===== src/rtl/ieee754_pkg.sv =====
// Definitions shared by the single-precision arithmetic units:
// format constants, divider FSM states, operand classes and exception flags.
package ieee754_pkg;

    localparam int unsigned EXP_BIAS = 127;
    localparam int unsigned EXP_MAX  = 255;
    localparam int unsigned FRAC_W   = 23;
    localparam int unsigned MANT_W   = 24;

    typedef enum logic [1:0] {
        ST_IDLE,
        ST_DIV,
        ST_NORM
    } state_e;

    typedef enum logic [1:0] {
        CLS_ZERO,
        CLS_INF,
        CLS_NORMAL
    } cls_e;

    typedef struct packed {
        logic div_by_zero;
        logic invalid;
        logic overflow;
        logic underflow;
    } flags_t;

endpackage


===== src/rtl/ieee754_classify.sv =====
// Splits a binary32 operand into sign, exponent and mantissa (hidden bit set).
// Denormals classify as zero and every exp=255 encoding classifies as infinity.
module ieee754_classify
    import ieee754_pkg::*;
(
    input  logic [31:0]       op_i,
    output logic              sign_o,
    output logic [7:0]        exp_o,
    output logic [MANT_W-1:0] mant_o,
    output cls_e              cls_o
);

    always_comb begin
        sign_o = op_i[31];
        exp_o  = op_i[30:23];
        mant_o = {1'b1, op_i[FRAC_W-1:0]};
        if (exp_o == '0) begin
            cls_o = CLS_ZERO;
        end else if (exp_o == '1) begin
            cls_o = CLS_INF;
        end else begin
            cls_o = CLS_NORMAL;
        end
    end

endmodule


===== src/rtl/ieee754_div.sv =====
// Sequential binary32 divider: restoring shift-subtract, one quotient bit per
// clock, fixed 26-clock latency from accept to done, truncating result.
module ieee754_div
    import ieee754_pkg::*;
#(
    parameter logic [31:0] NAN_VALUE = 32'h7FC0_0000
) (
    input  logic        clk,
    input  logic        rst_n,
    input  logic        start,
    input  logic [31:0] a,
    input  logic [31:0] b,
    output logic        busy,
    output logic        done,
    output logic [31:0] result,
    output logic        div_by_zero,
    output logic        invalid,
    output logic        overflow,
    output logic        underflow
);

    localparam int unsigned DIV_ITERS = 25;

    state_e              state_q, state_d;
    logic [31:0]         a_q, a_d, b_q, b_d;
    logic [25:0]         r_q, r_d;
    logic [24:0]         q_q, q_d;
    logic [4:0]          cnt_q, cnt_d;
    logic                busy_q, busy_d, done_q, done_d;
    logic [31:0]         result_q, result_d;
    flags_t              flags_q, flags_d;

    logic                sign_a, sign_b;
    logic [7:0]          exp_a, exp_b;
    logic [MANT_W-1:0]   mant_a, mant_b;
    cls_e                cls_a, cls_b;

    ieee754_classify u_cls_a (
        .op_i   (a_q),
        .sign_o (sign_a),
        .exp_o  (exp_a),
        .mant_o (mant_a),
        .cls_o  (cls_a)
    );

    ieee754_classify u_cls_b (
        .op_i   (b_q),
        .sign_o (sign_b),
        .exp_o  (exp_b),
        .mant_o (mant_b),
        .cls_o  (cls_b)
    );

    // Normaliser and special-case resolution, consumed on the NORM edge.
    logic               res_sign;
    logic signed [9:0]  e_raw, e_fin;
    logic [FRAC_W-1:0]  frac;
    logic [31:0]        norm_result;
    flags_t             norm_flags;

    always_comb begin
        res_sign    = sign_a ^ sign_b;
        e_raw       = $signed({2'b00, exp_a}) - $signed({2'b00, exp_b})
                      + $signed(10'(EXP_BIAS));
        e_fin       = q_q[24] ? e_raw : e_raw - 10'sd1;
        frac        = q_q[24] ? q_q[23:1] : q_q[22:0];
        norm_result = {res_sign, e_fin[7:0], frac};
        norm_flags  = '0;
        if ((cls_a == CLS_ZERO && cls_b == CLS_ZERO) ||
            (cls_a == CLS_INF  && cls_b == CLS_INF)) begin
            norm_result        = NAN_VALUE;
            norm_flags.invalid = 1'b1;
        end else if (cls_a == CLS_INF) begin
            norm_result = {res_sign, 8'hFF, 23'd0};
        end else if (cls_a == CLS_ZERO) begin
            norm_result = {res_sign, 31'd0};
        end else if (cls_b == CLS_ZERO) begin
            norm_result            = {res_sign, 8'hFF, 23'd0};
            norm_flags.div_by_zero = 1'b1;
        end else if (cls_b == CLS_INF) begin
            norm_result = {res_sign, 31'd0};
        end else if (e_fin >= $signed(10'(EXP_MAX))) begin
            norm_result         = {res_sign, 8'hFF, 23'd0};
            norm_flags.overflow = 1'b1;
        end else if (e_fin <= 10'sd0) begin
            norm_result          = {res_sign, 31'd0};
            norm_flags.underflow = 1'b1;
        end
    end

    always_ff @(posedge clk or negedge rst_n) begin
        if (!rst_n) begin
            state_q  <= ST_IDLE;
            a_q      <= '0;
            b_q      <= '0;
            r_q      <= '0;
            q_q      <= '0;
            cnt_q    <= '0;
            busy_q   <= 1'b0;
            done_q   <= 1'b0;
            result_q <= '0;
            flags_q  <= '0;
        end else begin
            state_q  <= state_d;
            a_q      <= a_d;
            b_q      <= b_d;
            r_q      <= r_d;
            q_q      <= q_d;
            cnt_q    <= cnt_d;
            busy_q   <= busy_d;
            done_q   <= done_d;
            result_q <= result_d;
            flags_q  <= flags_d;
        end
    end

    always_comb begin
        state_d = state_q;
        case (state_q)
            ST_IDLE: if (start) state_d = ST_DIV;
            ST_DIV:  if (cnt_q == 5'(DIV_ITERS - 1)) state_d = ST_NORM;
            ST_NORM: state_d = ST_IDLE;
            default: state_d = ST_IDLE;
        endcase
    end

    logic        q_bit;
    logic [25:0] rem;

    always_comb begin
        a_d      = a_q;
        b_d      = b_q;
        r_d      = r_q;
        q_d      = q_q;
        cnt_d    = cnt_q;
        busy_d   = busy_q;
        done_d   = 1'b0;
        result_d = result_q;
        flags_d  = flags_q;
        q_bit    = (r_q >= {2'b00, mant_b});
        rem      = q_bit ? r_q - {2'b00, mant_b} : r_q;
        case (state_q)
            ST_IDLE: begin
                if (start) begin
                    a_d     = a;
                    b_d     = b;
                    // Remainder seeds from the live input since a_q is not yet loaded.
                    r_d     = {3'b001, a[FRAC_W-1:0]};
                    q_d     = '0;
                    cnt_d   = '0;
                    busy_d  = 1'b1;
                    flags_d = '0;
                end
            end
            ST_DIV: begin
                r_d   = {rem[24:0], 1'b0};
                q_d   = {q_q[23:0], q_bit};
                cnt_d = cnt_q + 5'd1;
            end
            ST_NORM: begin
                result_d = norm_result;
                flags_d  = norm_flags;
                done_d   = 1'b1;
                busy_d   = 1'b0;
            end
            default: ;
        endcase
    end

    assign busy        = busy_q;
    assign done        = done_q;
    assign result      = result_q;
    assign div_by_zero = flags_q.div_by_zero;
    assign invalid     = flags_q.invalid;
    assign overflow    = flags_q.overflow;
    assign underflow   = flags_q.underflow;

endmodule


===== config.mk =====
export PLATFORM = ihp-sg13g2
export DESIGN_NAME = ieee754_div
export DESIGN_NICKNAME = d
export VERILOG_FILES = /design/src/rtl/ieee754_pkg.sv /design/src/rtl/ieee754_classify.sv /design/src/rtl/ieee754_div.sv
export SDC_FILE = /design/constraint.sdc
export NUM_CORES = 1
export LEC_CHECK = 0
export ABC_CLOCK_PERIOD_IN_PS = 2900
export BUFFER_PORTS_ARGS = -buffer_cell sg13g2_buf_4
export CAP_MARGIN = 10
export CELL_PAD_IN_SITES_DETAIL_PLACEMENT = 2
export CELL_PAD_IN_SITES_GLOBAL_PLACEMENT = 2
export CORE_MARGIN = 20
export CORE_UTILIZATION = 40
export CTS_CLUSTER_SIZE = 8
export DETAILED_ROUTE_END_ITERATION = 8
export MAX_ROUTING_LAYER = Metal4
export PLACE_DENSITY_LB_ADDON = 0.3
export SLEW_MARGIN = 20
export SYNTH_ARGS = -nofsm -noshare
export SYNTH_HDL_FRONTEND = slang
export SYNTH_HIERARCHICAL = 1
export SYNTH_SLANG_ARGS = --single-unit
export TNS_END_PERCENT = 30

===== constraint.sdc =====
create_clock -name clk -period 2.9 [get_ports clk]
set_input_delay 0.145 -clock clk [delete_from_list [all_inputs] [get_ports clk]]
set_output_delay 0.145 -clock clk [all_outputs]
set_load 0.02 [all_outputs]

==> results.json, run 1 <==
{
  "multiInputGateArea_um2": 6721,
  "gp_congestion": 0.6313,
  "overflow": 0,
  "cts_inserted_buffers": 49,
  "layout-drive-gt1-share_pct": 13.83,
  "dpl.hpwl_um": 24960,
  "clk_latency_ps": 380,
  "wl_metal3_um": 14820,
  "dieWidth_um": 232.1,
  "initial_utilization_pct": 40.79,
  "avgSynthCellArea_um2": 15.61,
  "start_kind": "flip-flop",
  "wl_metal4_um": 540,
  "crit_path_top_delay_cell": "a221oi_1",
  "crit_type": "reg2reg",
  "hold_class": "in2reg",
  "status": "finished with violations",
  "maxCapViolCount": 0,
  "ios": 105,
  "slowest_delay_ps": 330,
  "cp_max_fo": 8,
  "ys_warn_count": 5,
  "synth_cells": 946,
  "postLayoutCellArea_um2": 18420,
  "place_area_um2": 15830,
  "intPower_mw": 6.977,
  "rows": 50,
  "period_needed_ps": 2706,
  "rsz0062_at_grt": "false",
  "pwr-share-seq_pct": 38.5,
  "power_density_nw_per_um2": 571.5,
  "drt-metal2-wl_um": 21210,
  "htree_levels": 5,
  "crit_arrival_ps": 2950,
  "finalCritPeriodShare_pct": 93.30,
  "endpoint_kind": "flip-flop",
  "via_per_inst": 6.409,
  "cts_tree": "built",
  "clock.fmax_mhz": 369.6,
  "drv_slew": 0,
  "vias": 7274,
  "final_util_pct": 50.89,
  "n_fill_cell": 2207,
  "worst_pin_slew_ps": 425.3,
  "grt_pass1_wl_um": 57470,
  "cts_max_path_buffers": 3,
  "portBuffers": 104,
  "violations": "max-fanout violations",
  "antenna_found_initial": 0,
  "p_clk_share_pct": 22.5,
  "synthToLayoutAreaGrowth_pct": 24.78,
  "syn_nets": 1013,
  "tns_ps": 0,
  "combPwrFrac_pct": 39.0,
  "grt_start_max_net_pins": 17,
  "cts_root_buf": "buf_8",
  "cts.sinks": 137,
  "dr.pass1.iters": 4,
  "grt_use_total_pct": 12.44,
  "power.switching_mw": 3.549,
  "setup-violations-final": 0,
  "required_ps": 3140,
  "ir_drop_mv": 7.989,
  "cts_resized": 0,
  "core_area_um2": 36200,
  "die_y_um": 232.1,
  "post_drt_wl_per_cell_um": 32.21,
  "wirelength_um": 36560,
  "taps": 0,
  "dieArea_um2": 53880,
  "fin_nets": 1195,
  "num_antenna_cells": 0,
  "switching_share_pct": 33.71,
  "fin_skew_ps": 20.85,
  "path_clk_slew_ps": 30,
  "post-route-drc-count": 0,
  "synthesis.area_um2": 14760,
  "finalNonFillerCells": 1135,
  "place_inst": 1012,
  "drt_iter0_drc": 325,
  "worstPathCellList": "nand2b_2 > nor2_1 > o21ai_1 > a21o_1 > a221oi_1 > or3_1 > a21o_1 > a22oi_1 > o21ai_1 > nand4_1 > or2_1 > buf_1 > buf_1 > o21ai_1",
  "slew_headroom_pct": 83.04,
  "finalHoldViolations": 0,
  "register_area_um2": 6711,
  "grt_pass1_vias": 7969,
  "fanout_violations": 1,
  "cpMostUsedCell": "o21ai_1",
  "ant_nets": 0,
  "p_leak_nw": 1234
}
## registers in the layout, indices dropped and copies added, names as in the netlist, 2 cells and up
register	flops
b_q	32
result	32
r_q	26
q_q	25
a_q	9
cnt_q	5
state_q	2
## cell usage in the layout, fill, tap and decap left out, types with 35 or more instances in the layout
cell and count:
nand2_1 55, nand2b_1 35, nor2_1 46, mux2_1 45, dfrbpq_1 137, inv_1 77, o21ai_1 86, nor2b_1 46
buf_4 104, a21oi_1 59, buf_1 74, dlygate4sd3_1 62, xnor2_1 36, a22oi_1 50
## final timing paths
| check | slack [ps] | end | cells after the start | from |
|---|---|---|---|---|
| setup / recovery | 190 | result[21] | 14 | a_q[23] |
| hold / removal | 20 | r_q[22] | 3 | a[22] |
| setup reg to reg | 190 | result[21] | 14 | a_q[23] |
| hold reg to reg | 280 | result[12] | 2 | result[12] |
| max in group asynchronous | 2110 | b_q[23] | 4 | rst_n |
| min in group asynchronous | 120 | result[1] | 2 | rst_n |
## routing by layer
metal / share of wire [%] / track usage, % / vias to the layer above
Metal1: - / - / 3703
Metal2: 58 / 23.97 / 3486
Metal3: 41 / 13.05 / 85
Metal4: 1.5 / 0.1371 / 0
Metal5: 0 / - / -
## power groups by stage
stage	logic [mW]	clock network, mW	registers (mW)
global route	4.54	2.48	4.13
finish	4.11	2.37	4.05
floorplan	3.30	0	3.81
detailed placement	3.92	0	4.05
global placement	3.81	0	4.03
CTS	4.04	2.39	4.04
## through the flow
step	power [mW]	hold slack (ps)	worst slack [ps]
6_report	10.53	21.88	194.3
3_3_place_gp	7.839	279.8	349.6
5_1_grt	11.16	31.94	9.379
3_5_place_dp	7.969	281.6	251.3
4_1_cts	10.47	10.44	224.5
2_1_floorplan	7.110	242.0	689.1
## what timing repair did
item,in CTS,in global routing
hold buffers,62,0
setup buffers,0,3
setup endpoints to repair,0,11
endpoints found under the hold margin,62,0
## area by class of cell
cell class                 instances  area share, %
sequential                       137          36.43
inverter                          68          2.009
timing repair buffer             240          16.61
clock inverter                     9         0.2659
tie                                1        0.03940
multi-input combinational        631          36.48
clock buffer                      49          8.165
## critical path: cells and delay by family, from the launching register on
kind                   cells  cell delay (ps)
AOI/OAI and AO/OA          7             1140
buffers and inverters      2              270
DFF                        1              230
and+or+nand+nor            5              950
Note: power is estimated with default switching activity, not from simulation.
==> run 2, diff against run 1 <==
Settings changed: ABC_CLOCK_PERIOD_IN_PS 2900 to default, CTS_BUF_LIST from default to sg13g2_buf_16.
==> results.json, run 2 (synthesis results as in run 1) <==
{
  "status": "finished with violations",
  "violations": "max-fanout violations",
  "clock.fmax_mhz": 374.5,
  "die_y_um": 232.1,
  "synthToLayoutAreaGrowth_pct": 23.95,
  "core_area_um2": 36200,
  "fanout_violations": 1,
  "vias": 6975,
  "ant_nets": 0,
  "cts.sinks": 137,
  "endpoint_kind": "flip-flop",
  "reg2reg_setup_slack_ps": 230,
  "htree_levels": 5,
  "r2r-end": "result[0]",
  "dpl.hpwl_um": 24960,
  "via_per_inst": 6.440,
  "cts_inserted_buffers": 49,
  "endpoint": "result[0]",
  "drv_slew": 0,
  "ir_drop_mv": 10.84,
  "finalNonFillerCells": 1083,
  "cp_max_fo": 8,
  "crit_arrival_ps": 2830,
  "post-route-drc-count": 0,
  "p_total_mw": 11.35,
  "finalHoldViolations": 0,
  "period_needed_ps": 2670,
  "grt_start_max_net_pins": 17,
  "maxCapViolCount": 0,
  "gp_congestion": 0.6313,
  "required_ps": 3060,
  "power_density_nw_per_um2": 620.5,
  "grt_pass1_wl_um": 54010,
  "dieWidth_um": 232.1,
  "final_common_cell": "dfrbpq_1",
  "setup-violations-final": 0,
  "worst_pin_slew_ps": 467.2,
  "cp-startpoint": "a_q[23]",
  "cts_max_path_buffers": 3,
  "layout_common_cells": "dfrbpq_1, buf_4, o21ai_1",
  "regToRegStartpoint": "a_q[23]",
  "fin_skew_ps": 20.40,
  "p_leak_nw": 1247,
  "cts_tree": "built",
  "grt_pass1_vias": 7645,
  "dr.pass1.iters": 4,
  "tns_ps": 0,
  "place_inst": 1012,
  "antenna_found_initial": 0,
  "initial_utilization_pct": 40.79,
  "layout-drive-gt1-share_pct": 14.50,
  "post_drt_wl_per_cell_um": 31.87,
  "crit_type": "reg2reg",
  "overflow": 0,
  "hold_class": "in2reg",
  "rsz0062_at_grt": "false",
  "slew_headroom_pct": 81.37,
  "finalCritPeriodShare_pct": 92.07,
  "portBuffers": 104,
  "place_area_um2": 15830,
  "pre_cts_ws_ps": 251.3,
  "grt_use_total_pct": 11.70,
  "start_kind": "flip-flop",
  "layout_setup_ws_ps": 229.9,
  "path_clk_slew_ps": 20,
  "dieArea_um2": 53880,
  "drt_iter0_drc": 291,
  "wirelength_um": 34510,
  "rr_worst_depth": 14,
  "ios": 105,
  "num_antenna_cells": 0,
  "rows": 50,
  "postLayoutCellArea_um2": 18300,
  "cts_root_buf": "buf_16",
  "fin_nets": 1143,
  "taps": 0,
  "cts_resized": 0,
  "clk_latency_ps": 300
}
-- run 2: critical path: stages, from the launching register on --
cell and delay, ps:
dfrbpq_1 230, nand2b_2 160, a21oi_2 90, o21ai_1 90, a21o_1 150, a221oi_1 320
or3_1 180, a21o_1 150, a22oi_1 130, o21ai_1 140, nand4_1 240, or2_1 270
buf_1 120, buf_1 140, o21ai_1 120
-- run 2: what timing repair did --
| action | in CTS | in global routing |
|---|---|---|
| setup buffers | 0 | 2 |
| hold buffers | 0 | 11 |
| endpoints found under the setup margin | 0 | 2 |
| endpoints found under the hold margin | 0 | 11 |
-- run 2: per-layer routing --
metal	wire length [um]	global-route usage [%]	part of all wire [%]
Metal5	0	-	0
Metal2	19570	22.08	57
Metal4	522	0.1291	1.5
Metal3	14430	12.64	42
-- run 2: worst min path at each step --
stage                     startpoint          to  slack (ps)  cells after the start
after floorplan                rst_n     a_q[23]         240                      0
after global placement    result[20]  result[20]         280                      2
after detailed placement  result[12]  result[12]         280                      2
after CTS                       b[3]      b_q[3]          10                      2
after global routing            b[8]      b_q[8]          10                      2
final                          b[12]     b_q[12]          50                      2
-- run 2: per-stage QoR --
step | util [%] | hold slack, ps
final | 50.56 | 52.30
after global routing | 50.56 | 14.59
after CTS | 50.02 | 12.00
after detailed placement | 43.74 | 281.6
after global placement | 43.74 | 279.8
after floorplan | - | 242.0
-- run 2: where the power goes --
| group | switching (mW) | internal, mW |
|---|---|---|
| registers | 0.511 | 3.53 |
| logic | 2.23 | 1.77 |
| clock network | 0.867 | 2.45 |
| total | 3.61 | 7.75 |
-- run 2: cell type report --
cell class	count	area (um2)
clock buffers	49	2223
clock inverters	9	48.99
fillers	2204	17900
inverters	68	370.1
multi-input cells	631	6721
flip-flops and latches	137	6711
tie cells	1	7.258
repair buffers	188	2219
==> run 3, diff against run 2 <==
Settings changed: MAX_ROUTING_LAYER Metal4 to default.
==> results.json, run 3 (synthesis results as in run 1) <==
{
  "gp_congestion": 0.5085,
  "dpl.hpwl_um": 24960,
  "slew_headroom_pct": 81.43,
  "fanout_violations": 1,
  "cts_tree": "built",
  "crit_path_top_delay_cell": "a221oi_1",
  "rows": 50,
  "whs_path_depth": 2,
  "place_area_um2": 15830,
  "slowest_delay_ps": 320,
  "combPwrFrac_pct": 35.1,
  "rsz0062_at_grt": "false",
  "power_density_nw_per_um2": 625.5,
  "p_clk_share_pct": 29.3,
  "post_drt_wl_per_cell_um": 31.94,
  "fin_skew_ps": 10.90,
  "critical_path_depth": 14,
  "violations": "max-fanout violations",
  "cts_inserted_buffers": 49,
  "pwr-share-seq_pct": 35.6,
  "num_antenna_cells": 0,
  "htree_levels": 5,
  "r2r-end": "result[21]",
  "ios": 105,
  "synthToLayoutAreaGrowth_pct": 22.75,
  "grt_use_total_pct": 8.458,
  "clk_latency_ps": 290,
  "cp_top_family": "compound AO/OA/AOI/OAI gates",
  "finalCritPeriodShare_pct": 91.14,
  "multiInputGateArea_um2": 6722,
  "grt_start_max_net_pins": 17,
  "hold_buffers": 0,
  "dr.pass1.iters": 5,
  "cp-startpoint": "a_q[23]",
  "period_needed_ps": 2643,
  "layout-drive-gt1-share_pct": 14.74,
  "cpMostUsedCell": "o21ai_1",
  "cp_max_fo": 8,
  "clock.fmax_mhz": 378.4,
  "required_ps": 3050,
  "die_y_um": 232.1,
  "ant_nets": 0,
  "power.switching_mw": 3.594,
  "post-route-drc-count": 0,
  "endpoint": "result[21]",
  "crit_arrival_ps": 2800,
  "regToRegStartpoint": "a_q[23]",
  "maxCapViolCount": 0,
  "final_common_cell": "dfrbpq_1",
  "drv_slew": 0,
  "layout_common_cells": "dfrbpq_1, buf_4, o21ai_1",
  "crit_type": "reg2reg",
  "overflow": 0,
  "drt_iter0_drc": 264,
  "switching_share_pct": 31.70,
  "endpoint_kind": "flip-flop",
  "critPathBufInv": 2,
  "dieArea_um2": 53880,
  "grt_pass1_vias": 7598,
  "cts.sinks": 137,
  "register_area_um2": 6711,
  "via_per_inst": 6.448,
  "intPower_mw": 7.741,
  "core_area_um2": 36200,
  "grt_pass1_wl_um": 53850,
  "cts_max_path_buffers": 3,
  "cts_root_buf": "buf_16",
  "rr_worst_depth": 14,
  "portBuffers": 104,
  "worst_pin_slew_ps": 465.7,
  "tns_ps": 0,
  "wirelength_um": 34240,
  "status": "finished with violations",
  "fin_nets": 1132,
  "antenna_found_initial": 0,
  "p_leak_nw": 1254,
  "worstPathCellList": "nand2b_2 > a21oi_2 > o21ai_1 > a21o_1 > a221oi_1 > or3_1 > a21o_1 > a22oi_1 > o21ai_1 > nand4_1 > or2_2 > buf_1 > buf_1 > o21ai_1",
  "setup-violations-final": 0,
  "hold_class": "in2reg",
  "dieWidth_um": 232.1,
  "ir_drop_mv": 10.78,
  "path_clk_slew_ps": 20,
  "taps": 0,
  "n_fill_cell": 2212,
  "reg2reg_setup_slack_ps": 260,
  "postLayoutCellArea_um2": 18120,
  "initial_utilization_pct": 40.79,
  "vias": 6912,
  "start_kind": "flip-flop",
  "finalHoldViolations": 0
}
## run 3: cell types whose count changed in the layout (fill, tap and decap cells not counted), sizes merged
| cell | delta |
|---|---|
| dlygate4sd3 | -11 |
## run 3: power by group through the flow
stage	Clock [mW]	Combinational, mW	Sequential (mW)
3_5_place_dp	0	3.92	4.05
5_1_grt	3.43	4.44	4.13
6_report	3.32	3.98	4.04
2_1_floorplan	0	3.30	3.81
4_1_cts	3.34	3.99	4.05
3_3_place_gp	0	3.81	4.03
## run 3: worst min path at each step
stage | start | endpoint | slack, ps
after floorplan | rst_n | a_q[23] | 240
after global routing | b[3] | b_q[3] | 9
after detailed placement | result[12] | result[12] | 280
final | b[28] | b_q[28] | 50
after CTS | b[3] | b_q[3] | 10
after global placement | result[20] | result[20] | 280
## run 3: cell type report
class                      instances  area share [%]
clock buffer                      49           12.26
clock inverter                     9          0.2703
inverter                          68           2.042
multi-input combinational        631           37.09
sequential                       137           37.03
tie                                1         0.04005
timing repair buffer             177           11.25
## run 3: worst register-to-register path, delay by kind of cell, from the launching register on
kind	cells	stage delay [ps]
DFF	1	230
buffers and inverters	2	250
and+or+nand+nor	4	850
AOI/OAI and AO/OA	8	1200
## run 3: metrics by stage
step	worst slack, ps	hold slack (ps)	util (%)	instances	power (mW)
after global routing	20.04	8.804	50.07	1072	12.01
after CTS	254.8	12.00	50.02	1070	11.38
after detailed placement	251.3	281.6	43.74	1012	7.969
after global placement	349.6	279.8	43.74	1012	7.839
after floorplan	689.1	242.0	-	946	7.110
final	257.0	51.47	50.07	1072	11.34
## run 3: what timing repair did
action / CTS / global route
resized for setup: 0 / 1
setup buffers: 0 / 2
setup endpoints to repair: 0 / 7
## run 3: routing by layer
layer   vias to the layer above  routed length [um]  global-route usage (%)
Metal1                     3580                   -                       -
Metal2                     3240               19360                   22.16
Metal3                       92               14340                   12.61
Metal4                        0                 533                  0.1291
Metal5                        -                   0                       0
